The PDK used here is ASAP7 with modified .lib files: the timing, capacitance and power values were changed, while the .lef, .gds and wire RC files are unchanged. All results below are for the modified .lib, and differ from what the original PDK gives.

<file path="config.mk">
export PLATFORM = asap7
export DESIGN_NAME = fetch_stage_flat
export DESIGN_NICKNAME = d
export VERILOG_FILES = /design/src/rtl/fetch_stage_if.sv /design/src/rtl/fetch_stage.sv /design/src/flat_wrapper.sv
export SDC_FILE = /design/constraint.sdc
export NUM_CORES = 1
export LEC_CHECK = 0
export BC_NLDM_LIB_FILES = /design/modified/asap7sc7p5t_AO_RVT_FF_nldm_211120.lib /design/modified/asap7sc7p5t_INVBUF_RVT_FF_nldm_220122.lib /design/modified/asap7sc7p5t_OA_RVT_FF_nldm_211120.lib /design/modified/asap7sc7p5t_SIMPLE_RVT_FF_nldm_211120.lib /design/modified/asap7sc7p5t_SEQ_RVT_FF_nldm_220123.lib
export BUFFER_PORTS_ARGS = -buffer_cell BUFx2_ASAP7_75t_R
export CORE_MARGIN = 1
export CORE_UTILIZATION = 55
export CORNER = BC
export DETAILED_ROUTE_END_ITERATION = 16
export GPL_TIMING_DRIVEN = 0
export PLACE_DENSITY = 0.89
export REMOVE_ABC_BUFFERS = 1
export SETUP_SLACK_MARGIN = 30.0
export SLEW_MARGIN = 20
export SYNTH_ARGS = -nofsm -noshare
export SYNTH_HDL_FRONTEND = slang
export SYNTH_SLANG_ARGS = --single-unit
</file>
<file path="constraint.sdc">
# times in ps, capacitances in fF
create_clock -name clk -period 260 [get_ports clk]
set_input_delay 39 -clock clk [delete_from_list [all_inputs] [get_ports clk]]
set_output_delay 39 -clock clk [all_outputs]
set_load 10 [all_outputs]
</file>
<file path="src/rtl/fetch_stage_if.sv">
// Fetch-stage bus bundle: instruction-memory handshake, decode-side stall and
// resume signals, and execute-side redirect.
interface fetch_stage_if;
    logic        imem_req;
    logic [31:0] imem_addr;
    logic        imem_ack;
    logic [31:0] imem_rdata;
    logic        branch_stall;
    logic        dmem_stall;
    logic        redirect_valid;
    logic [31:0] redirect_pc;
    logic [31:0] inst_f;
    logic [31:0] pc_f;
    logic        inst_valid_f;
    logic        branch_resume;

    // Fetch stage side
    modport master (
        output imem_req, imem_addr, inst_f, pc_f, inst_valid_f, branch_resume,
        input  imem_ack, imem_rdata, branch_stall, dmem_stall, redirect_valid, redirect_pc
    );

    // Memory / decode / execute side
    modport slave (
        input  imem_req, imem_addr, inst_f, pc_f, inst_valid_f, branch_resume,
        output imem_ack, imem_rdata, branch_stall, dmem_stall, redirect_valid, redirect_pc
    );
endinterface

</file>
<file path="src/rtl/fetch_stage.sv">
// Instruction-fetch stage: owns the PC, issues req/ack fetches to instruction
// memory, holds one word across decode stalls, and applies execute redirects
// (draining a response that was already in flight when the redirect hit).
module fetch_stage #(
    parameter logic [31:0] RESET_PC = 32'hBFC0_0000,
    parameter logic [31:0] NOP_INST = 32'h0000_0000
) (
    input  logic          clk,
    input  logic          rst,
    fetch_stage_if.master bus
);
    typedef enum logic [0:0] {
        ST_RUN   = 1'b0,
        ST_DRAIN = 1'b1
    } state_t;

    state_t      state_r, state_nx_s;
    logic [31:0] pc_r, pc_nx_s;
    logic        pending_r, pending_nx_s;
    logic [31:0] req_addr_r, req_addr_nx_s;
    logic        hold_valid_r, hold_valid_nx_s;
    logic [31:0] hold_inst_r, hold_inst_nx_s;
    logic [31:0] hold_pc_r, hold_pc_nx_s;
    logic [31:0] inst_f_r, inst_f_nx_s;
    logic [31:0] pc_f_r, pc_f_nx_s;
    logic        inst_valid_r, inst_valid_nx_s;
    logic        resume_r, resume_nx_s;

    logic        stall_any_s;
    logic        req_s;
    logic        ack_s;
    logic [31:0] addr_s;
    logic [31:0] redirect_tgt_s;

    // Request/address generation: a started request is never withdrawn, and a
    // new one only starts while running with an empty hold and no stall.
    always_comb begin
        stall_any_s    = bus.branch_stall | bus.dmem_stall;
        req_s          = pending_r | ((state_r == ST_RUN) & ~hold_valid_r & ~stall_any_s & ~rst);
        addr_s         = pending_r ? req_addr_r : pc_r;
        ack_s          = req_s & bus.imem_ack;
        redirect_tgt_s = bus.redirect_pc & 32'hFFFF_FFFC;
    end

    assign bus.imem_req      = req_s;
    assign bus.imem_addr     = addr_s;
    assign bus.inst_f        = inst_f_r;
    assign bus.pc_f          = pc_f_r;
    assign bus.inst_valid_f  = inst_valid_r;
    assign bus.branch_resume = resume_r;

    // Next-state and next-output logic; a bubble is the default every cycle.
    always_comb begin
        state_nx_s      = state_r;
        pc_nx_s         = pc_r;
        hold_valid_nx_s = hold_valid_r;
        hold_inst_nx_s  = hold_inst_r;
        hold_pc_nx_s    = hold_pc_r;
        inst_f_nx_s     = NOP_INST;
        pc_f_nx_s       = pc_f_r;
        inst_valid_nx_s = 1'b0;
        resume_nx_s     = 1'b0;
        req_addr_nx_s   = req_addr_r;
        pending_nx_s    = pending_r;

        // Latch the address on the first cycle of a request.
        if (req_s && !pending_r) begin
            req_addr_nx_s = pc_r;
        end else begin
            req_addr_nx_s = req_addr_r;
        end

        if (req_s && !bus.imem_ack) begin
            pending_nx_s = 1'b1;
        end else if (ack_s) begin
            pending_nx_s = 1'b0;
        end else begin
            pending_nx_s = pending_r;
        end

        case (state_r)
            ST_RUN: begin
                if (bus.redirect_valid) begin
                    // Redirect wins over ack, stall and hold; an ack in the
                    // same cycle is simply dropped.
                    pc_nx_s         = redirect_tgt_s;
                    hold_valid_nx_s = 1'b0;
                    resume_nx_s     = 1'b1;
                    if (req_s && !bus.imem_ack) begin
                        state_nx_s = ST_DRAIN;
                    end else begin
                        state_nx_s = ST_RUN;
                    end
                end else if (ack_s) begin
                    pc_nx_s = addr_s + 32'd4;
                    if (stall_any_s) begin
                        hold_valid_nx_s = 1'b1;
                        hold_inst_nx_s  = bus.imem_rdata;
                        hold_pc_nx_s    = addr_s;
                    end else begin
                        inst_f_nx_s     = bus.imem_rdata;
                        pc_f_nx_s       = addr_s;
                        inst_valid_nx_s = 1'b1;
                    end
                end else if (hold_valid_r && !stall_any_s) begin
                    inst_f_nx_s     = hold_inst_r;
                    pc_f_nx_s       = hold_pc_r;
                    inst_valid_nx_s = 1'b1;
                    hold_valid_nx_s = 1'b0;
                end else begin
                    state_nx_s = ST_RUN;
                end
            end
            ST_DRAIN: begin
                // The outstanding response belongs to the old path and is
                // discarded; a further redirect just retargets the PC.
                if (bus.redirect_valid) begin
                    pc_nx_s     = redirect_tgt_s;
                    resume_nx_s = 1'b1;
                end else begin
                    pc_nx_s = pc_r;
                end
                if (ack_s) begin
                    state_nx_s = ST_RUN;
                end else begin
                    state_nx_s = ST_DRAIN;
                end
            end
            default: begin
                state_nx_s = ST_RUN;
            end
        endcase
    end

    // State and output registers with synchronous reset.
    always_ff @(posedge clk) begin
        if (rst) begin
            state_r      <= ST_RUN;
            pc_r         <= RESET_PC;
            pending_r    <= 1'b0;
            req_addr_r   <= RESET_PC;
            hold_valid_r <= 1'b0;
            hold_inst_r  <= NOP_INST;
            hold_pc_r    <= 32'h0000_0000;
            inst_f_r     <= NOP_INST;
            pc_f_r       <= 32'h0000_0000;
            inst_valid_r <= 1'b0;
            resume_r     <= 1'b0;
        end else begin
            state_r      <= state_nx_s;
            pc_r         <= pc_nx_s;
            pending_r    <= pending_nx_s;
            req_addr_r   <= req_addr_nx_s;
            hold_valid_r <= hold_valid_nx_s;
            hold_inst_r  <= hold_inst_nx_s;
            hold_pc_r    <= hold_pc_nx_s;
            inst_f_r     <= inst_f_nx_s;
            pc_f_r       <= pc_f_nx_s;
            inst_valid_r <= inst_valid_nx_s;
            resume_r     <= resume_nx_s;
        end
    end
endmodule
</file>
<file path="src/flat_wrapper.sv">
// flat-port wrapper written by rule: the top's interface ports become plain ports
module fetch_stage_flat 
#(
    parameter logic [31:0] RESET_PC = 32'hBFC0_0000,
    parameter logic [31:0] NOP_INST = 32'h0000_0000
)
  (clk, rst, bus_imem_req, bus_imem_addr, bus_inst_f, bus_pc_f, bus_inst_valid_f, bus_branch_resume, bus_imem_ack, bus_imem_rdata, bus_branch_stall, bus_dmem_stall, bus_redirect_valid, bus_redirect_pc);
  fetch_stage_if bus_i ();
  input  logic clk;
  input  logic rst;
  output wire logic [$bits(bus_i.imem_req)-1:0] bus_imem_req;
  output wire logic [$bits(bus_i.imem_addr)-1:0] bus_imem_addr;
  output wire logic [$bits(bus_i.inst_f)-1:0] bus_inst_f;
  output wire logic [$bits(bus_i.pc_f)-1:0] bus_pc_f;
  output wire logic [$bits(bus_i.inst_valid_f)-1:0] bus_inst_valid_f;
  output wire logic [$bits(bus_i.branch_resume)-1:0] bus_branch_resume;
  input wire logic [$bits(bus_i.imem_ack)-1:0] bus_imem_ack;
  input wire logic [$bits(bus_i.imem_rdata)-1:0] bus_imem_rdata;
  input wire logic [$bits(bus_i.branch_stall)-1:0] bus_branch_stall;
  input wire logic [$bits(bus_i.dmem_stall)-1:0] bus_dmem_stall;
  input wire logic [$bits(bus_i.redirect_valid)-1:0] bus_redirect_valid;
  input wire logic [$bits(bus_i.redirect_pc)-1:0] bus_redirect_pc;
  assign bus_imem_req = bus_i.imem_req;
  assign bus_imem_addr = bus_i.imem_addr;
  assign bus_inst_f = bus_i.inst_f;
  assign bus_pc_f = bus_i.pc_f;
  assign bus_inst_valid_f = bus_i.inst_valid_f;
  assign bus_branch_resume = bus_i.branch_resume;
  assign bus_i.imem_ack = bus_imem_ack;
  assign bus_i.imem_rdata = bus_imem_rdata;
  assign bus_i.branch_stall = bus_branch_stall;
  assign bus_i.dmem_stall = bus_dmem_stall;
  assign bus_i.redirect_valid = bus_redirect_valid;
  assign bus_i.redirect_pc = bus_redirect_pc;
  fetch_stage #(.RESET_PC(RESET_PC), .NOP_INST(NOP_INST)) u_core (.clk(clk), .rst(rst), .bus(bus_i));
endmodule
</file>
<file path="asap7_excerpts/config.mk">
# From asap7/config.mk (excerpt)
# A value set with ?= is a default, which the design's own settings replace.
export DONT_USE_CELLS          = *x1p*_ASAP7* *xp*_ASAP7*
export DONT_USE_CELLS          += SDF* ICG*
export PLACE_DENSITY ?= 0.60
export MIN_ROUTING_LAYER       ?= M2
export MIN_CLK_ROUTING_LAYER   ?= M4
export MAX_ROUTING_LAYER       ?= M7
</file>
<file path="asap7_excerpts/tech.lef">
# From asap7/lef/asap7_tech_1x_201209.lef (excerpt)
LAYER M2
  TYPE ROUTING ;
  DIRECTION HORIZONTAL ;
  WIDTH 0.018 ;
  PITCH 0.045 0.036 ;
END M2
LAYER M3
  TYPE ROUTING ;
  DIRECTION VERTICAL ;
  PITCH 0.036 ;
  WIDTH 0.018 ;
END M3
LAYER M4
  TYPE ROUTING ;
  DIRECTION HORIZONTAL ;
  PITCH 0.048 ;
  WIDTH 0.024 ;
END M4
LAYER M5
  TYPE ROUTING ;
  DIRECTION VERTICAL ;
  PITCH 0.048 ;
  WIDTH 0.024 ;
END M5
LAYER M6
  TYPE ROUTING ;
  DIRECTION HORIZONTAL ;
  PITCH 0.064 ;
  WIDTH 0.032 ;
END M6
LAYER M7
  TYPE ROUTING ;
  DIRECTION VERTICAL ;
  PITCH 0.064 ;
  WIDTH 0.032 ;
  TYPE ROUTING ;
  DIRECTION VERTICAL ;
END M7
# From asap7/lef/asap7sc7p5t_28_R_1x_220121a.lef (excerpt)
SITE asap7sc7p5t
  CLASS CORE ;
  SIZE 0.054 BY 0.270 ;
END asap7sc7p5t
</file>
<file path="asap7_excerpts/setRC.tcl">
# From asap7/setRC.tcl (excerpt)
# kohm/um and fF/um, for estimates until the routed wires are extracted.
set_layer_rc -layer M2 -resistance 4.62311E-02 -capacitance 1.84542E-01
set_layer_rc -layer M3 -resistance 3.63251E-02 -capacitance 1.53955E-01
set_layer_rc -layer M4 -resistance 2.03083E-02 -capacitance 1.89434E-01
set_layer_rc -layer M5 -resistance 1.93005E-02 -capacitance 1.71593E-01
set_layer_rc -layer M6 -resistance 1.18619E-02 -capacitance 1.76146E-01
set_layer_rc -layer M7 -resistance 1.25311E-02 -capacitance 1.47030E-01
set_wire_rc -signal -resistance 3.23151E-02 -capacitance 1.73323E-01
set_wire_rc -clock -resistance 5.13971E-02 -capacitance 1.44549E-01
</file>
<file path="asap7_excerpts/modified/cells.lib">
/* Modified .lib (not the original ASAP7 values) */
/* Excerpt of the modified library that the flow read. Cells: for some kinds of gate, the type with
   the most instances after synthesis of run 1. Some cells of the worst setup path after layout of
   run 1 are included. Some of that path's arcs have their delay table, with only the index points
   near the path's slews and loads. The other tables are samples, cut to their first index points.
   All files have the units and conditions of the first. Other cells, attributes and tables are
   omitted. */
/* /design/modified/asap7sc7p5t_AO_RVT_FF_nldm_211120.lib (modified) */
library (asap7sc7p5t_AO_RVT_FF_nldm_211120) {
  delay_model : table_lookup;
  capacitive_load_unit (1,ff);
  leakage_power_unit : "1pW";
  time_unit : "1ps";
  voltage_unit : "1V";
  nom_voltage : 0.77;
  lu_table_template (delay_template_7x7_x1) {
    variable_1 : input_net_transition;
    variable_2 : total_output_net_capacitance;
  }
  cell (AO21x1_ASAP7_75t_R) {
    area : 0.08748;
    leakage_power () {
      value : 118.922;
    }
    pin (Y) {
      direction : output;
      function : "(A1 * A2) + (B)";
    }
    pin (A1) {
      direction : input;
      capacitance : 0.632408;
    }
    pin (A2) {
      direction : input;
      capacitance : 0.646856;
    }
    pin (B) {
      direction : input;
      capacitance : 0.647152;
    }
  }
  cell (AO31x2_ASAP7_75t_R) {
    area : 0.23328;
    pin (Y) {
      direction : output;
      function : "(A1 * A2 * A3) + (B)";
      timing () {
        related_pin : "A3";
        timing_sense : positive_unate;
        timing_type : combinational;
        cell_rise (delay_template_7x7_x1) {
          index_1 ("20, 40");
          index_2 ("2.88, 5.76, 11.52");
          values ( \
            "13.2434, 16.1032, 21.2857", \
            "14.4409, 17.3338, 22.5518" \
          );
        }
      }
    }
    pin (A1) {
      direction : input;
      capacitance : 1.26134;
    }
    pin (A2) {
      direction : input;
      capacitance : 1.18082;
    }
    pin (A3) {
      direction : input;
      capacitance : 1.17055;
    }
    pin (B) {
      direction : input;
      capacitance : 1.01589;
    }
  }
}
/* /design/modified/asap7sc7p5t_INVBUF_RVT_FF_nldm_220122.lib (modified) */
library (asap7sc7p5t_INVBUF_RVT_FF_nldm_211120) {
  lu_table_template (delay_template_7x7_x1) {
    variable_1 : input_net_transition;
    variable_2 : total_output_net_capacitance;
  }
  cell (BUFx12f_ASAP7_75t_R) {
    area : 0.26244;
    pin (Y) {
      direction : output;
      function : "A";
      timing () {
        related_pin : "A";
        timing_sense : positive_unate;
        timing_type : combinational;
        cell_rise (delay_template_7x7_x1) {
          index_1 ("5, 10, 20, 40");
          index_2 ("5.76, 11.52, 23.04, 46.08");
          values ( \
            "8.00326, 9.26765, 11.4538, 15.4312", \
            "9.03727, 10.2989, 12.4831, 16.4645", \
            "10.7292, 12.0054, 14.1989, 18.1891", \
            "13.048, 14.3454, 16.5759, 20.5952" \
          );
        }
      }
    }
    pin (A) {
      direction : input;
      capacitance : 3.85059;
    }
  }
  cell (BUFx2_ASAP7_75t_R) {
    area : 0.0729;
    leakage_power () {
      value : 91.3275;
    }
    pin (Y) {
      direction : output;
      function : "A";
    }
    pin (A) {
      direction : input;
      capacitance : 0.854022;
    }
  }
  cell (INVx1_ASAP7_75t_R) {
    area : 0.04374;
    leakage_power () {
      value : 38.161;
    }
    pin (Y) {
      direction : output;
      function : "!A";
    }
    pin (A) {
      direction : input;
      capacitance : 0.820459;
    }
  }
  cell (INVx8_ASAP7_75t_R) {
    area : 0.1458;
    pin (Y) {
      direction : output;
      function : "!A";
      timing () {
        related_pin : "A";
        timing_sense : negative_unate;
        timing_type : combinational;
        cell_rise (delay_template_7x7_x1) {
          index_1 ("80, 160");
          index_2 ("5.76, 11.52");
          values ( \
            "13.433, 18.2105", \
            "18.3851, 24.6033" \
          );
        }
      }
    }
    pin (A) {
      direction : input;
      capacitance : 6.14567;
    }
  }
}
/* /design/modified/asap7sc7p5t_OA_RVT_FF_nldm_211120.lib (modified) */
library (asap7sc7p5t_OA_RVT_FF_nldm_211120) {
  lu_table_template (delay_template_7x7_x1) {
    variable_1 : input_net_transition;
    variable_2 : total_output_net_capacitance;
  }
  power_lut_template (power_template_7x7_x1) {
    variable_1 : input_transition_time;
    variable_2 : total_output_net_capacitance;
  }
  cell (OA211x2_ASAP7_75t_R) {
    area : 0.11664;
    leakage_power () {
      value : 150.522;
    }
    pin (Y) {
      direction : output;
      function : "(A1 * B * C) + (A2 * B * C)";
      timing () {
        related_pin : "A2";
        timing_sense : positive_unate;
        timing_type : combinational;
        cell_fall (delay_template_7x7_x1) {
          index_1 ("20, 40, 80");
          index_2 ("1.44, 2.88");
          values ( \
            "27.149, 29.9912", \
            "32.8999, 35.7188", \
            "41.485, 44.4767" \
          );
        }
      }
      internal_power () {
        related_pin : "C";
        when : "(!A1 * A2 * B)";
        rise_power (power_template_7x7_x1) {
          index_1 ("5, 10, 20");
          index_2 ("1.44, 2.88");
          values ( \
            "0.331363, 0.340026", \
            "0.32829, 0.33666", \
            "0.324476, 0.331547" \
          );
        }
      }
    }
    pin (A1) {
      direction : input;
      capacitance : 0.611518;
    }
    pin (A2) {
      direction : input;
      capacitance : 0.644573;
    }
    pin (B) {
      direction : input;
      capacitance : 0.493829;
    }
    pin (C) {
      direction : input;
      capacitance : 0.505405;
    }
  }
}
/* /design/modified/asap7sc7p5t_SIMPLE_RVT_FF_nldm_211120.lib (modified) */
library (asap7sc7p5t_SIMPLE_RVT_FF_nldm_250407) {
  lu_table_template (delay_template_7x7) {
    variable_1 : input_net_transition;
    variable_2 : total_output_net_capacitance;
  }
  power_lut_template (power_template_7x7) {
    variable_1 : input_transition_time;
    variable_2 : total_output_net_capacitance;
  }
  cell (AND2x2_ASAP7_75t_R) {
    area : 0.08748;
    cell_leakage_power : 92.3034;
    leakage_power () {
      value : 92.3034;
    }
    pin (Y) {
      direction : output;
      function : "(A * B)";
      timing () {
        related_pin : "A";
        timing_sense : positive_unate;
        timing_type : combinational;
        cell_rise (delay_template_7x7) {
          index_1 ("5, 10");
          index_2 ("1.44, 2.88");
          values ( \
            "10.8483, 12.7058", \
            "11.5723, 13.4281" \
          );
        }
      }
    }
    pin (A) {
      direction : input;
      capacitance : 0.656011;
    }
    pin (B) {
      direction : input;
      capacitance : 0.669333;
    }
  }
  cell (NAND2x1_ASAP7_75t_R) {
    area : 0.08748;
    cell_leakage_power : 140.204;
    leakage_power () {
      value : 140.204;
    }
    pin (Y) {
      direction : output;
      function : "(!A) + (!B)";
      internal_power () {
        related_pin : "B";
        rise_power (power_template_7x7) {
          index_1 ("5, 10");
          index_2 ("0.72, 1.44, 2.88");
          values ( \
            "0.274532, 0.300152, 0.323594", \
            "0.250389, 0.272617, 0.298472" \
          );
        }
      }
    }
    pin (A) {
      direction : input;
      capacitance : 1.40267;
    }
    pin (B) {
      direction : input;
      capacitance : 1.40471;
    }
  }
  cell (NAND2x2_ASAP7_75t_R) {
    area : 0.1458;
    pin (Y) {
      direction : output;
      function : "(!A) + (!B)";
      timing () {
        related_pin : "A";
        timing_sense : negative_unate;
        timing_type : combinational;
        cell_fall (delay_template_7x7) {
          index_1 ("20, 40");
          index_2 ("5.76, 11.52, 23.04");
          values ( \
            "8.91514, 13.1303, 21.2223", \
            "10.649, 15.4609, 23.9569" \
          );
        }
      }
    }
    pin (A) {
      direction : input;
      capacitance : 2.72882;
    }
    pin (B) {
      direction : input;
      capacitance : 2.88829;
    }
  }
  cell (NOR2x1_ASAP7_75t_R) {
    area : 0.08748;
    cell_leakage_power : 77.0665;
    leakage_power () {
      value : 77.0665;
    }
    pin (Y) {
      direction : output;
      function : "(!A * !B)";
      timing () {
        related_pin : "A";
        timing_sense : negative_unate;
        timing_type : combinational;
        cell_rise (delay_template_7x7) {
          index_1 ("5, 10");
          index_2 ("0.72, 1.44, 2.88");
          values ( \
            "7.34494, 9.38989, 13.3896", \
            "8.66425, 10.7745, 14.7941" \
          );
        }
      }
    }
    pin (A) {
      direction : input;
      capacitance : 1.61237;
    }
    pin (B) {
      direction : input;
      capacitance : 1.6342;
    }
  }
  cell (OR3x1_ASAP7_75t_R) {
    area : 0.08748;
    cell_leakage_power : 93.1926;
    leakage_power () {
      value : 93.1926;
    }
    pin (Y) {
      direction : output;
      function : "(A) + (B) + (C)";
    }
    pin (A) {
      direction : input;
      capacitance : 0.790971;
    }
    pin (B) {
      direction : input;
      capacitance : 0.741956;
    }
    pin (C) {
      direction : input;
      capacitance : 0.781984;
    }
  }
  cell (OR3x4_ASAP7_75t_R) {
    area : 0.13122;
    pin (Y) {
      direction : output;
      function : "(A) + (B) + (C)";
      timing () {
        related_pin : "C";
        timing_sense : positive_unate;
        timing_type : combinational;
        cell_fall (delay_template_7x7) {
          index_1 ("20, 40");
          index_2 ("2.88, 5.76");
          values ( \
            "24.2804, 26.515", \
            "26.4673, 28.6961" \
          );
        }
      }
    }
    pin (A) {
      direction : input;
      capacitance : 0.791881;
    }
    pin (B) {
      direction : input;
      capacitance : 0.742105;
    }
    pin (C) {
      direction : input;
      capacitance : 0.777152;
    }
  }
  cell (XNOR2x2_ASAP7_75t_R) {
    area : 0.16038;
    cell_leakage_power : 132.754;
    leakage_power () {
      value : 132.754;
    }
    pin (Y) {
      direction : output;
      function : "(A * B) + (!A * !B)";
      timing () {
        related_pin : "A";
        timing_sense : non_unate;
        timing_type : combinational;
        cell_rise (delay_template_7x7) {
          index_1 ("5, 10");
          index_2 ("1.44, 2.88, 5.76");
          values ( \
            "13.6853, 15.1818, 17.8685", \
            "14.4479, 15.9479, 18.6319" \
          );
        }
      }
    }
    pin (A) {
      direction : input;
      capacitance : 1.52596;
    }
    pin (B) {
      direction : input;
      capacitance : 1.43022;
    }
  }
}
/* /design/modified/asap7sc7p5t_SEQ_RVT_FF_nldm_220123.lib (modified) */
library (asap7sc7p5t_SEQ_RVT_FF_nldm_220123) {
  lu_table_template (delay_template_7x7) {
    variable_1 : input_net_transition;
    variable_2 : total_output_net_capacitance;
  }
  power_lut_template (passive_power_template_7x1) {
    variable_1 : input_transition_time;
  }
  cell (DFFHQNx1_ASAP7_75t_R) {
    area : 0.2916;
    leakage_power () {
      value : 268.242;
    }
    pin (QN) {
      direction : output;
      function : "IQN";
      timing () {
        related_pin : "CLK";
        timing_sense : non_unate;
        timing_type : rising_edge;
        cell_rise (delay_template_7x7) {
          index_1 ("5, 10, 20");
          index_2 ("0.72, 1.44");
          values ( \
            "27.0039, 29.669", \
            "28.2622, 30.8954", \
            "30.3134, 32.98" \
          );
        }
      }
    }
    pin (CLK) {
      direction : input;
      capacitance : 0.652512;
      internal_power () {
        when : "(!D * !QN)";
        fall_power (passive_power_template_7x1) {
          index_1 ("5, 10");
          values ( \
            "0.927021, 0.919538" \
          );
        }
      }
    }
    pin (D) {
      direction : input;
      capacitance : 0.776687;
    }
    ff (IQN,IQNN) {
      clocked_on : "CLK";
      next_state : "!D";
    }
  }
}
</file>
Results with the modified .lib:
Cells and area after synthesis of run 1, for the excerpt's cell types
Cells by type: DFFHQNx1 (number 197, area 57.445 um2); INVx1 (number 168, area 7.348 um2); NAND2x1 (number 161, area 14.084 um2); OA211x2 (number 130, area 15.163 um2); BUFx2 (number 96, area 6.998 um2); AND2x2 (number 51, area 4.461 um2); AO21x1 (number 49, area 4.287 um2); OR3x1 (number 22, area 1.925 um2); XNOR2x2 (number 14, area 2.245 um2); NOR2x1 (number 10, area 0.875 um2); BUFx12f (number 2, area 0.525 um2); AO31x2 (number 2, area 0.467 um2); other types (25) (number 208, area 25.807 um2); all cells (number 1110, area 141.630 um2).

Worst setup path after layout of run 1, arc by arc
With extracted wires. A load is pins plus wire; the timer also models wire resistance, so a delay can differ from the table's value at that load.

Path kind: input port to flip-flop. Arrival at the input port: 39.0 ps.

Arc by arc: BUFx10 (pins A->Y, edges fall->fall, input wire delay 0.1 ps, input transition 0.3 ps, fanout 61, load 79.85 fF, cell delay 14.0 ps, arrival at the output 53.1 ps); INVx8 (pins A->Y, edges fall->rise, input wire delay 41.0 ps, input transition 128.8 ps, fanout 3, load 6.23 fF, cell delay 16.7 ps, arrival at the output 110.8 ps); BUFx12f (pins A->Y, edges rise->rise, input wire delay 0.6 ps, input transition 21.8 ps, fanout 2, load 5.15 fF, cell delay 10.7 ps, arrival at the output 122.0 ps); BUFx12f (pins A->Y, edges rise->rise, input wire delay 0.4 ps, input transition 5.0 ps, fanout 26, load 25.28 fF, cell delay 8.6 ps, arrival at the output 131.1 ps); BUFx12f (pins A->Y, edges rise->rise, input wire delay 3.7 ps, input transition 17.1 ps, fanout 25, load 21.59 fF, cell delay 10.4 ps, arrival at the output 145.1 ps); AO31x2 (pins A3->Y, edges rise->rise, input wire delay 8.3 ps, input transition 28.4 ps, fanout 6, load 8.91 fF, cell delay 19.0 ps, arrival at the output 172.3 ps); NAND2x2 (pins A->Y, edges rise->fall, input wire delay 0.7 ps, input transition 21.6 ps, fanout 11, load 11.03 fF, cell delay 12.0 ps, arrival at the output 185.0 ps); OR3x4 (pins C->Y, edges fall->fall, input wire delay 2.0 ps, input transition 23.0 ps, fanout 2, load 5.00 fF, cell delay 26.1 ps, arrival at the output 213.1 ps); BUFx24 (pins A->Y, edges fall->fall, input wire delay 0.4 ps, input transition 13.1 ps, fanout 58, load 68.65 fF, cell delay 15.3 ps, arrival at the output 228.7 ps); OA211x2 (pins A2->Y, edges fall->fall, input wire delay 23.7 ps, input transition 74.9 ps, fanout 1, load 0.91 fF, cell delay 39.3 ps, arrival at the output 291.6 ps).

Arrival: 291.7 ps. Data required time: 304.9 ps. Path slack: 13.1 ps.

Results with the modified .lib:
==> reports/results.tsv, run 1 <==
metric	value	unit
outcome	complete, no violations	
routedWlPerCell	2.328	µm
cts_max_level	4	
drive_gt1_share	43.86	%
cts_root_buf	BUFx4	
power_frac_clock	38.9	%
cap_viol_max_count	0	
fmax	4.051	GHz
hold_class	in2reg	
fin_nets	1343	
synth_cell_type_count	37	
rsz0062_at_grt	true	
intPower	2.588	mW
setup-violations-final	0	
yosysSeqAreaShare	40.56	%
p_leak	163.4	nW
fin_skew	6.439	ps
cts_buffers	17	
min_period_over_period	94.94	%
path_clk_slew	14	ps
hold_viol	0	
crit_fanout	61	
p_sw	910.0	µW
dp_hpwl	1899	µm
combinationalPowerShare	16.8	%
syn_area	141.6	µm²
wl_m3	1574	µm
cts_hold_buf	0	
syn_inst	1110	
grt_max_degree	62	
layout_common_cells	DFFHQNx1 (196), INVx1 (163), NAND2x1 (158)	
routed_via_density	7.698	
antenna_cells	0	
first_global_vias	9389	
chipWidth	18.05	µm
drv_slew	0	
insertion_delay	52	ps
cts_tree	done	
ant_nets	0	
dr.first_iter.drc_count	264	
boundaryPins	169	
vias	10808	
fillCellCount	1141	
post-route-cell-area	167.7	µm²
fin_util	65.86	%
worstHoldStart	rst	
slew_headroom	55.65	%
placed_cell_area	151.0	µm²
fin_crit	246.9	ps
endpoint_kind	register	
p_per_area	20860	nW/µm²
drc_errors	0	
final_common_cell	DFFHQNx1	
die-area	325.7	µm²
startpoint	rst	
syn_to_final_growth	18.40	%
m4_wirelength	434	µm
grt_pass1_wl	4692	µm
placementRows	59	
placed_cells	1291	
ys_ff_latch	197	
syn_area_per_cell	0.1276	µm²
m2Wirelength	1199	µm
grt_use_total	11.06	%
initial_core_util	55.62	%
fp.coreArea	254.6	µm²
grt-ovfl-total	0	
max-clock-path-buffers	2	
routed.top_layer	M5	
cp.arrival	292	ps
drt_first_pass_iters	4	
tightest_slew	141.9	ps
synth_warnings	1	
required	305	ps
wl	3268	µm
critPathKind	in2reg	
port_buffers	166	
die_h	18.05	µm
cp-start-kind	input pin	
swShare	26.01	%
gp_congestion	0.5360	
reg2reg_from	u_core.pending_r	
cts_sinks	197	
fin_cells	1404	
peakVddDrop	9.456	mV
p_seq_share	44.3	%
==> worst paths after layout <==
path,slack [ps],cells past startpoint,end
hold / removal,3,2,u_core.bus.pc_f[21]
hold reg to reg,30,1,u_core.bus.pc_f[26]
setup / recovery,13,10,u_core.hold_inst_r[10]
setup reg to reg,26,11,u_core.pc_r[24]
==> critical path, stage by stage <==
cell	delay (ps)
BUFx10	14
INVx8	17
BUFx12f	11
BUFx12f	9
BUFx12f	10
AO31x2	19
NAND2x2	12
OR3x4	26
BUFx24	15
OA211x2	39
==> metal layers <==
layer	vias up	track usage [%]
M2	5764	26.44
M7	-	0
M1	4078	-
M3	880	22.59
M6	0	0
M5	0	2.017
M4	86	2.806
==> through the flow <==
step	TNS [ps]	hold WS, ps	setup WS (ps)	power [mW]
4_1_cts	0	4.088	28.09	3.409
6_report	0	2.620	13.15	3.499
5_1_grt	0	2.962	25.24	3.548
3_5_place_dp	-25459	30.37	-152.1	2.068
2_1_floorplan	-38980	29.58	-324.2	1.942
3_3_place_gp	-75876	30.49	-516.9	2.064
==> final cells by class <==
class / instances / area, µm² / area share, %
timing repair buffer: 249 / 23.55 / 14.04
inverter: 172 / 7.946 / 4.739
multi-input combinational: 634 / 69.21 / 41.27
timing repair inverter: 2 / 0.1750 / 0.1043
sequential: 197 / 57.47 / 34.28
clock buffer: 19 / 3.689 / 2.200
clock inverter: 13 / 2.202 / 1.313
tap: 118 / 3.441 / 2.052
==> timing repair <==
action                                 CTS  global route
pin swaps                                4            20
setup buffers                           11            59
resized for setup                       40            59
cloned                                   4             7
endpoints found under the hold margin    0             0
setup endpoints to repair              223           158
==> power groups by stage <==
stage               registers [mW]  logic (mW)  clock network, mW
floorplan                     1.59       0.348                  0
global placement              1.60       0.468                  0
detailed placement            1.59       0.475                  0
CTS                           1.55       0.497               1.36
global route                  1.55       0.602               1.40
finish                        1.55       0.588               1.36
==> cells in the mapped netlist <==
master / number / area share, %
OR3x1: 22 / 1.4
INVx1: 168 / 5.2
OA21x2: 39 / 2.8
INVx3: 2 / 0.10
BUFx3: 10 / 0.62
AO33x2: 2 / 0.21
OAI21x1: 5 / 0.41
BUFx12f: 2 / 0.37
NAND3x1: 4 / 0.45
INVx2: 2 / 0.082
OA31x2: 2 / 0.31
OR2x2: 6 / 0.37
AO31x2: 2 / 0.33
AO22x1: 3 / 0.28
AO21x1: 49 / 3.0
AND4x1: 4 / 0.29
OR4x1: 5 / 0.36
NOR2x1: 10 / 0.62
AND3x1: 15 / 0.93
AOI221x1: 1 / 0.14
XNOR2x2: 14 / 1.6
AO32x1: 34 / 2.8
BUFx6f: 4 / 0.41
NAND2x1: 161 / 9.9
AND5x1: 2 / 0.16
DFFHQNx1: 197 / 41
BUFx2: 96 / 4.9
XOR2x2: 2 / 0.23
OA211x2: 130 / 11
AND5x2: 1 / 0.21
AND2x2: 51 / 3.2
OR5x1: 4 / 0.33
AOI211x1: 33 / 4.1
NOR3x1: 1 / 0.11
AO21x2: 2 / 0.14
AO221x1: 16 / 1.6
AOI21x1: 9 / 0.74
==> logic make-up after synthesis <==
kind of cell           synth area share [%]
AND/OR/NAND/NOR                       18.28
XOR/XNOR                              1.812
AO/OA/AOI/OAI                         27.63
flip-flops                            40.56
buffers and inverters                 11.72
==> flip-flops by register name, summed over array words and instances (netlist names) <==
| signal | count |
|---|---|
| u_core.bus.branch_resume | 1 |
| u_core.bus.inst_f | 32 |
| u_core.bus.inst_valid_f | 1 |
| u_core.bus.pc_f | 32 |
| u_core.hold_inst_r | 32 |
| u_core.hold_pc_r | 32 |
| u_core.hold_valid_r | 1 |
| u_core.pc_r | 32 |
| u_core.pending_r | 1 |
| u_core.req_addr_r | 32 |
| u_core.state_r | 1 |
(Power assumes the default switching activity.)
==> run 2, diff against run 1 <==
--- a/config.mk
+++ b/config.mk
@@ -8,11 +8,11 @@
 export BC_NLDM_LIB_FILES = /design/modified/asap7sc7p5t_AO_RVT_FF_nldm_211120.lib /design/modified/asap7sc7p5t_INVBUF_RVT_FF_nldm_220122.lib /design/modified/asap7sc7p5t_OA_RVT_FF_nldm_211120.lib /design/modified/asap7sc7p5t_SIMPLE_RVT_FF_nldm_211120.lib /design/modified/asap7sc7p5t_SEQ_RVT_FF_nldm_220123.lib
 export BUFFER_PORTS_ARGS = -buffer_cell BUFx2_ASAP7_75t_R
 export CORE_MARGIN = 1
-export CORE_UTILIZATION = 55
+export CORE_UTILIZATION = 52
 export CORNER = BC
 export DETAILED_ROUTE_END_ITERATION = 16
 export GPL_TIMING_DRIVEN = 0
-export PLACE_DENSITY = 0.89
+export PLACE_DENSITY = 0.88
 export REMOVE_ABC_BUFFERS = 1
 export SETUP_SLACK_MARGIN = 30.0
 export SLEW_MARGIN = 20
==> constraint.sdc (replaced) <==
# times in ps, capacitances in fF
create_clock -name clk -period 210 [get_ports clk]
set_input_delay 31.5 -clock clk [delete_from_list [all_inputs] [get_ports clk]]
set_output_delay 31.5 -clock clk [all_outputs]
set_load 10 [all_outputs]
Results with the modified .lib:
==> reports/results.tsv, run 2 (same netlist as run 1, synthesis figures left out) <==
metric	value	unit	change
outcome	finished with violations		
violations	negative hold slack, negative setup slack		
grt_use_total	13.49	%	+2.4 points
tightest_slew	138.9	ps	-3.052 ps
final_common_cell	DFFHQNx1		
endpoint_kind	register		
grt_max_degree	61		-1.6%
die_h	18.50	µm	+2.5%
cts_max_level	4		unchanged
grt_pass1_wl	5886	µm	+25%
rr_worst_depth	12		+1
critPathBufInv	7		+1
syn_to_final_growth	37.07	%	
peakVddDrop	13.75	mV	+45%
hold_class	in2reg		
drt_first_pass_iters	6		+2
min_period_over_period	105.9	%	
drive_gt1_share	54.33	%	+10 points
drc_errors	0		unchanged
fmax	4.496	GHz	
die-area	342.4	µm²	+5.1%
slew_headroom	56.60	%	+0.95 points
gp_congestion	0.5247		-2.1%
r2r_slack	-8	ps	-34 ps
worstReg2RegEnd	u_core.hold_inst_r[12]		
cp-start-kind	input pin		
chipWidth	18.50	µm	+2.5%
cap_viol_max_count	0		unchanged
layout_common_cells	DFFHQNx1 (196), BUFx2 (177), INVx1 (161)		
wl	4173	µm	+28%
path_clk_slew	13	ps	about the same
placementRows	60		+1.7%
min_to	u_core.bus.pc_f[21]		
hold_viol	2		+2
rsz0062_at_grt	true		
vias	12234		+13%
multiInputGateArea	74.07	µm²	+7.0%
cts_tree	done		
fin_skew	6.210	ps	-0.2296 ps
m2Wirelength	1355	µm	+13%
crit_slowest_cell	OR3x4		
wl_m3	2123	µm	+35%
path_delay_family	buffers and inverters		
dp_hpwl	1938	µm	+2.0%
boundaryPins	169		unchanged
timing.hold.ws	-1.772	ps	-4.392 ps
required	249	ps	-56 ps
fillCellCount	1062		-6.9%
critPathKind	in2reg		
fin_util	72.76	%	+6.9 points
drv_slew	0		unchanged
antenna_cells	0		unchanged
crit_chain	BUFx6f -> INVx11 -> BUFx16f -> AO31x2 -> BUFx6f -> NAND2x2 -> OR3x4 -> BUFx6f -> BUFx12f -> BUFx16f -> NAND2x2 -> OA211x2		
initial_core_util	53.08	%	-2.5 points
m4_wirelength	606	µm	+40%
p_total	4.586	mW	+31%
grt-ovfl-total	0		unchanged
p_leak	201.8	nW	+24%
ant_nets	0		unchanged
cts_root_buf	BUFx4		
worstHoldStart	rst		
reg2reg_from	u_core.pending_r		
setup_slack	-12.44	ps	-25.59 ps
crit_fanout	61		unchanged
cpPeakStageDelay	25	ps	-14 ps
setup-violations-final	85		+85
fin_nets	1500		+12%
max-clock-path-buffers	2		unchanged
ff_latch_area	57.47	µm²	unchanged
insertion_delay	52	ps	about the same
routed_via_density	7.827		+1.7%
cp.arrival	261	ps	-30 ps
port_buffers	166		unchanged
cts_buffers	17		unchanged
fin_crit	222.4	ps	
crit_top_cell	BUFx6f		
first_global_vias	10867		+16%
cts_sinks	197		unchanged
dr.first_iter.drc_count	308		+17%
min_path_cells	2		unchanged
fp.coreArea	266.8	µm²	+4.8%
routed.top_layer	M5		
routedWlPerCell	2.670	µm	+15%
p_per_area	23620	nW/µm²	+13%
[run 2: cell type report]
class                           count  area share [%]
Inverter                          172           4.146
Sequential cell                   197           29.61
Multi-Input combinational cell    644           38.15
Clock inverter                     13           1.352
Tap cell                          120           1.802
Clock buffer                       19           1.900
Timing Repair inverter              2          0.1051
Timing Repair Buffer              396           22.94
[run 2: per-layer routing]
metal	vias up	track usage, %
M7	-	0
M6	0	0
M5	0	2.168
M4	111	3.867
M3	1124	28.35
M2	6590	31.04
M1	4409	-
[run 2: how the worst max path moves through the flow]
| stage | slack [ps] | startpoint | depth (start not counted) | endpoint |
|---|---|---|---|---|
| 2_1_floorplan | -374 | u_core.pending_r | 5 | u_core.hold_inst_r[0] |
| 3_3_place_gp | -569 | rst | 6 | u_core.hold_inst_r[24] |
| 3_5_place_dp | -205 | rst | 10 | u_core.pc_r[17] |
| 4_1_cts | -1 | u_core.pending_r | 11 | u_core.pc_r[11] |
| 5_1_grt | -13 | u_core.pending_r | 12 | u_core.hold_inst_r[12] |
| 6_report | -12 | rst | 12 | u_core.hold_inst_r[12] |
[run 2: what timing repair did]
action,4_1_cts,5_1_grt
hold buffers,45,0
cloned,29,9
setup buffers,95,61
gates resized for setup,228,76
endpoints found under the setup margin,229,226
hold endpoints to repair,45,0
pin swaps,78,99
[run 2: per-stage QoR]
stage	instances	hold WS [ps]	TNS [ps]	setup slack, ps	instance area [µm²]
global placement	1284	30.49	-86343	-569.2	148.2
CTS	1493	1.088	-3.231	-1.257	183.5
detailed placement	1292	30.35	-30513	-205.5	151.1
floorplan	998	26.79	-49956	-374.2	132.6
finish	1563	-1.772	-422.2	-12.44	194.1
global route	1563	-1.684	-553.8	-12.56	194.1
[run 2: power breakdown]
group | internal, mW | switching [mW]
logic | 0.557 | 0.416
registers | 1.87 | 0.0469
clock network | 0.953 | 0.739
==> run 3, diff against run 2 <==
--- a/config.mk
+++ b/config.mk
@@ -5,6 +5,7 @@
 export SDC_FILE = /design/constraint.sdc
 export NUM_CORES = 1
 export LEC_CHECK = 0
+export ABC_AREA = 1
 export BC_NLDM_LIB_FILES = /design/modified/asap7sc7p5t_AO_RVT_FF_nldm_211120.lib /design/modified/asap7sc7p5t_INVBUF_RVT_FF_nldm_220122.lib /design/modified/asap7sc7p5t_OA_RVT_FF_nldm_211120.lib /design/modified/asap7sc7p5t_SIMPLE_RVT_FF_nldm_211120.lib /design/modified/asap7sc7p5t_SEQ_RVT_FF_nldm_220123.lib
 export BUFFER_PORTS_ARGS = -buffer_cell BUFx2_ASAP7_75t_R
 export CORE_MARGIN = 1
Results with the modified .lib:
==> reports/results.tsv, run 3 <==
metric	value	unit	change
outcome	finished with violations		
violations	negative hold slack, negative setup slack		
synth_top_area_share	39.29	%	-1.3 points
syn_inst	1192		+7.4%
synth_commonest_cells	DFFHQNx1 (197), INVx1 (182), AO21x1 (170)		
synth.area.top_cells	DFFHQNx1 (39%), AO21x1 (10%), AOI21x1 (9.0%)		
yosys.area.top_type	DFFHQNx1		
gr-usage-m2	27.78	%	-3.3 points
hold_viol	2		unchanged
grt_pass1_wl	5482	µm	-6.9%
vias	12881		+5.3%
syn_area_per_cell	0.1227	µm²	-3.9%
globalRoutem3Util	25.71	%	-2.6 points
fin_util	71.00	%	-1.8 points
cts_root_buf	BUFx4		
routed_via_density	7.902		+0.96%
port_buffers	166		unchanged
ys.flop_type	DFFHQNx1		
cts_tree	done		
drv_slew	0		unchanged
dr.first_iter.drc_count	300		-2.6%
placed_cells	1406		+8.8%
swShare	27.75	%	+1.6 points
synth_warnings	1		unchanged
routedWlPerCell	2.791	µm	+4.6%
intPower	3.361	mW	-0.71%
drt_first_pass_iters	5		-1
rsz0062_at_grt	true		
synth_cell_type_count	36		-2.7%
fin_skew	9.722	ps	+3.512 ps
layout_common_cells	DFFHQNx1 (196), BUFx2 (187), AO21x1 (170)		
p_seq_share	41.2	%	-0.7 points
gp_congestion	0.5575		+6.3%
fillCellCount	1031		-2.9%
antenna_cells	0		unchanged
crit_fanout	8		-87%
die_h	18.77	µm	+1.4%
endpoint_kind	register		
setup_slack	-6.153	ps	+6.290 ps
cap_viol_max_count	0		unchanged
setup-violations-final	13		-85%
max-clock-path-buffers	2		unchanged
p_leak	200.2	nW	-0.80%
grt_use_m4	3.692	%	-0.18 points
hold_class	in2reg		
cts_sinks	197		unchanged
cp.arrival	258	ps	-4 ps
yosysSeqAreaShare	39.29	%	-1.3 points
fin_crit	216.2	ps	-6.290 ps
timing.hold.ws	-1.956	ps	-0.1838 ps
min_period_over_period	102.9	%	-3.0 points
wl	4550	µm	+9.0%
drive_gt1_share	47.41	%	-6.9 points
worstHoldStart	bus_redirect_pc[11]		
insertion_delay	55	ps	+3 ps
critPathKind	reg2reg		
fin_cells	1630		+4.3%
cts_buffers	17		unchanged
grt_use_total	12.29	%	-1.2 points
drc_errors	0		unchanged
required	252	ps	+3 ps
yosys.cell_count.top_type	DFFHQNx1		
grt_max_degree	52		-15%
p_sw	1.291	mW	+7.4%
cts_max_level	4		unchanged
die-area	352.2	µm²	+2.9%
fmax	4.626	GHz	+2.9%
power_frac_clock	37.4	%	+0.5 points
slew_headroom	51.27	%	-5.3 points
async_flop_share	0	%	unchanged
fin_nets	1565		+4.3%
dp_hpwl	2236	µm	+15%
reg2reg_from	u_core.pending_r		
ant_nets	0		unchanged
grt-ovfl-total	0		unchanged
syn_area	146.2	µm²	+3.2%
tightest_slew	155.9	ps	+17.06 ps
final_common_cell	DFFHQNx1		
combinationalPowerShare	21.3	%	about the same
first_global_vias	10527		-3.1%
startpoint	u_core.pending_r		
boundaryPins	169		unchanged
p_per_area	23760	nW/µm²	+0.59%
peakVddDrop	10.01	mV	-27%
path_clk_slew	14	ps	about the same
ys_ff_latch	197		unchanged
grt.busiest_layer	M2		
fp.coreArea	275.7	µm²	+3.3%
chipWidth	18.77	µm	+1.4%
cp-start-kind	register		
initial_core_util	53.03	%	about the same
syn_to_final_growth	33.89	%	
placementRows	61		+1.7%
fin_tns_setup	-40.95	ps	+381.2 ps
==> run 3: cell count changes after synthesis, sizes merged, moves of 18 or more <==
| cell | previous run | this run |
|---|---|---|
| AND2 | 51 | 70 |
| AO21 | 51 | 171 |
| AOI21 | 9 | 113 |
| AOI211 | 33 | 2 |
| AOI22 | 0 | 18 |
| BUF | 112 | 82 |
| NAND2 | 161 | 84 |
| OA21 | 39 | 120 |
| OA211 | 130 | 1 |
| OR2 | 6 | 31 |
| OR3 | 22 | 3 |
==> run 3: layout make-up <==
| type | count | area [µm²] | share of cell area (%) |
|---|---|---|---|
| multi-input combinational | 734 | 81.24 | 41.50 |
| sequential | 197 | 57.47 | 29.36 |
| timing repair buffer | 349 | 35.88 | 18.33 |
| inverter | 187 | 9.710 | 4.961 |
| clock buffer | 19 | 3.689 | 1.884 |
| tap | 122 | 3.558 | 1.817 |
| clock inverter | 13 | 3.178 | 1.624 |
| timing repair inverter | 9 | 1.021 | 0.5214 |
==> run 3: per-stage QoR <==
| stage | worst slack (ps) | power [mW] | hold slack (ps) | instance area (µm²) |
|---|---|---|---|---|
| floorplan | -400.2 | 2.455 | 26.59 | 139.8 |
| global placement | -525.7 | 2.625 | 27.11 | 155.4 |
| detailed placement | -183.6 | 2.637 | 27.42 | 157.8 |
| CTS | 4.333 | 4.405 | 0.1666 | 174.2 |
| global route | -3.796 | 4.700 | -1.042 | 195.8 |
| finish | -6.153 | 4.652 | -1.956 | 195.8 |
==> run 3: cell families (layout without fill, tap and decap cells) <==
group,Yosys count,after routing,share of synthesized area (%)
buffers and inverters,269,577,10.08
AO/OA/AOI/OAI,490,492,35.64
XOR/XNOR,7,7,0.7679
AND/OR/NAND/NOR,229,235,14.22
flip-flops,197,197,39.29
==> run 3: power groups by stage <==
stage                     clock network, mW  registers (mW)  logic (mW)
after CTS                              1.72            1.92       0.764
after global routing                   1.77            1.92        1.01
after global placement                    0            1.97       0.652
final                                  1.74            1.92       0.993
after floorplan                           0            1.97       0.484
after detailed placement                  0            1.97       0.666
==> run 3: critical path, stage by stage, from the launching register on <==
cell	delay, ps
DFFHQNx3	47
BUFx16f	14
BUFx12f	9
INVx8	6
AO21x2	13
AND3x4	17
NAND2x2	7
BUFx12	15
INVx13	13
BUFx6f	11
BUFx12f	8
OA21x2	18
==> run 3: path summary, 6_finish.rpt <==
kind	cells past startpoint	slack, ps	end
worst max register to register	11	-6	u_core.hold_inst_r[28]
worst min-delay path	4	-2	u_core.pc_r[11]
worst min register to register	1	26	u_core.req_addr_r[10]
worst max-delay path	11	-6	u_core.hold_inst_r[28]
==> run 3: routing by layer <==
layer	share of wire, %	wire length (µm)	up-vias
M1	-	-	4580
M2	30	1352	6763
M3	51	2301	1313
M4	15	671	218
M5	4.7	214	5
M6	0.13	6	2
M7	0.11	5	-
==> run 3: what timing repair did <==
| action | in CTS | in global routing |
|---|---|---|
| endpoints found under the hold margin | 46 | 6 |
| cloned | 11 | 25 |
| pin swaps | 7 | 74 |
| setup buffers | 21 | 80 |
| hold buffers | 49 | 6 |
| setup endpoints to repair | 228 | 190 |
| resized for setup | 114 | 271 |
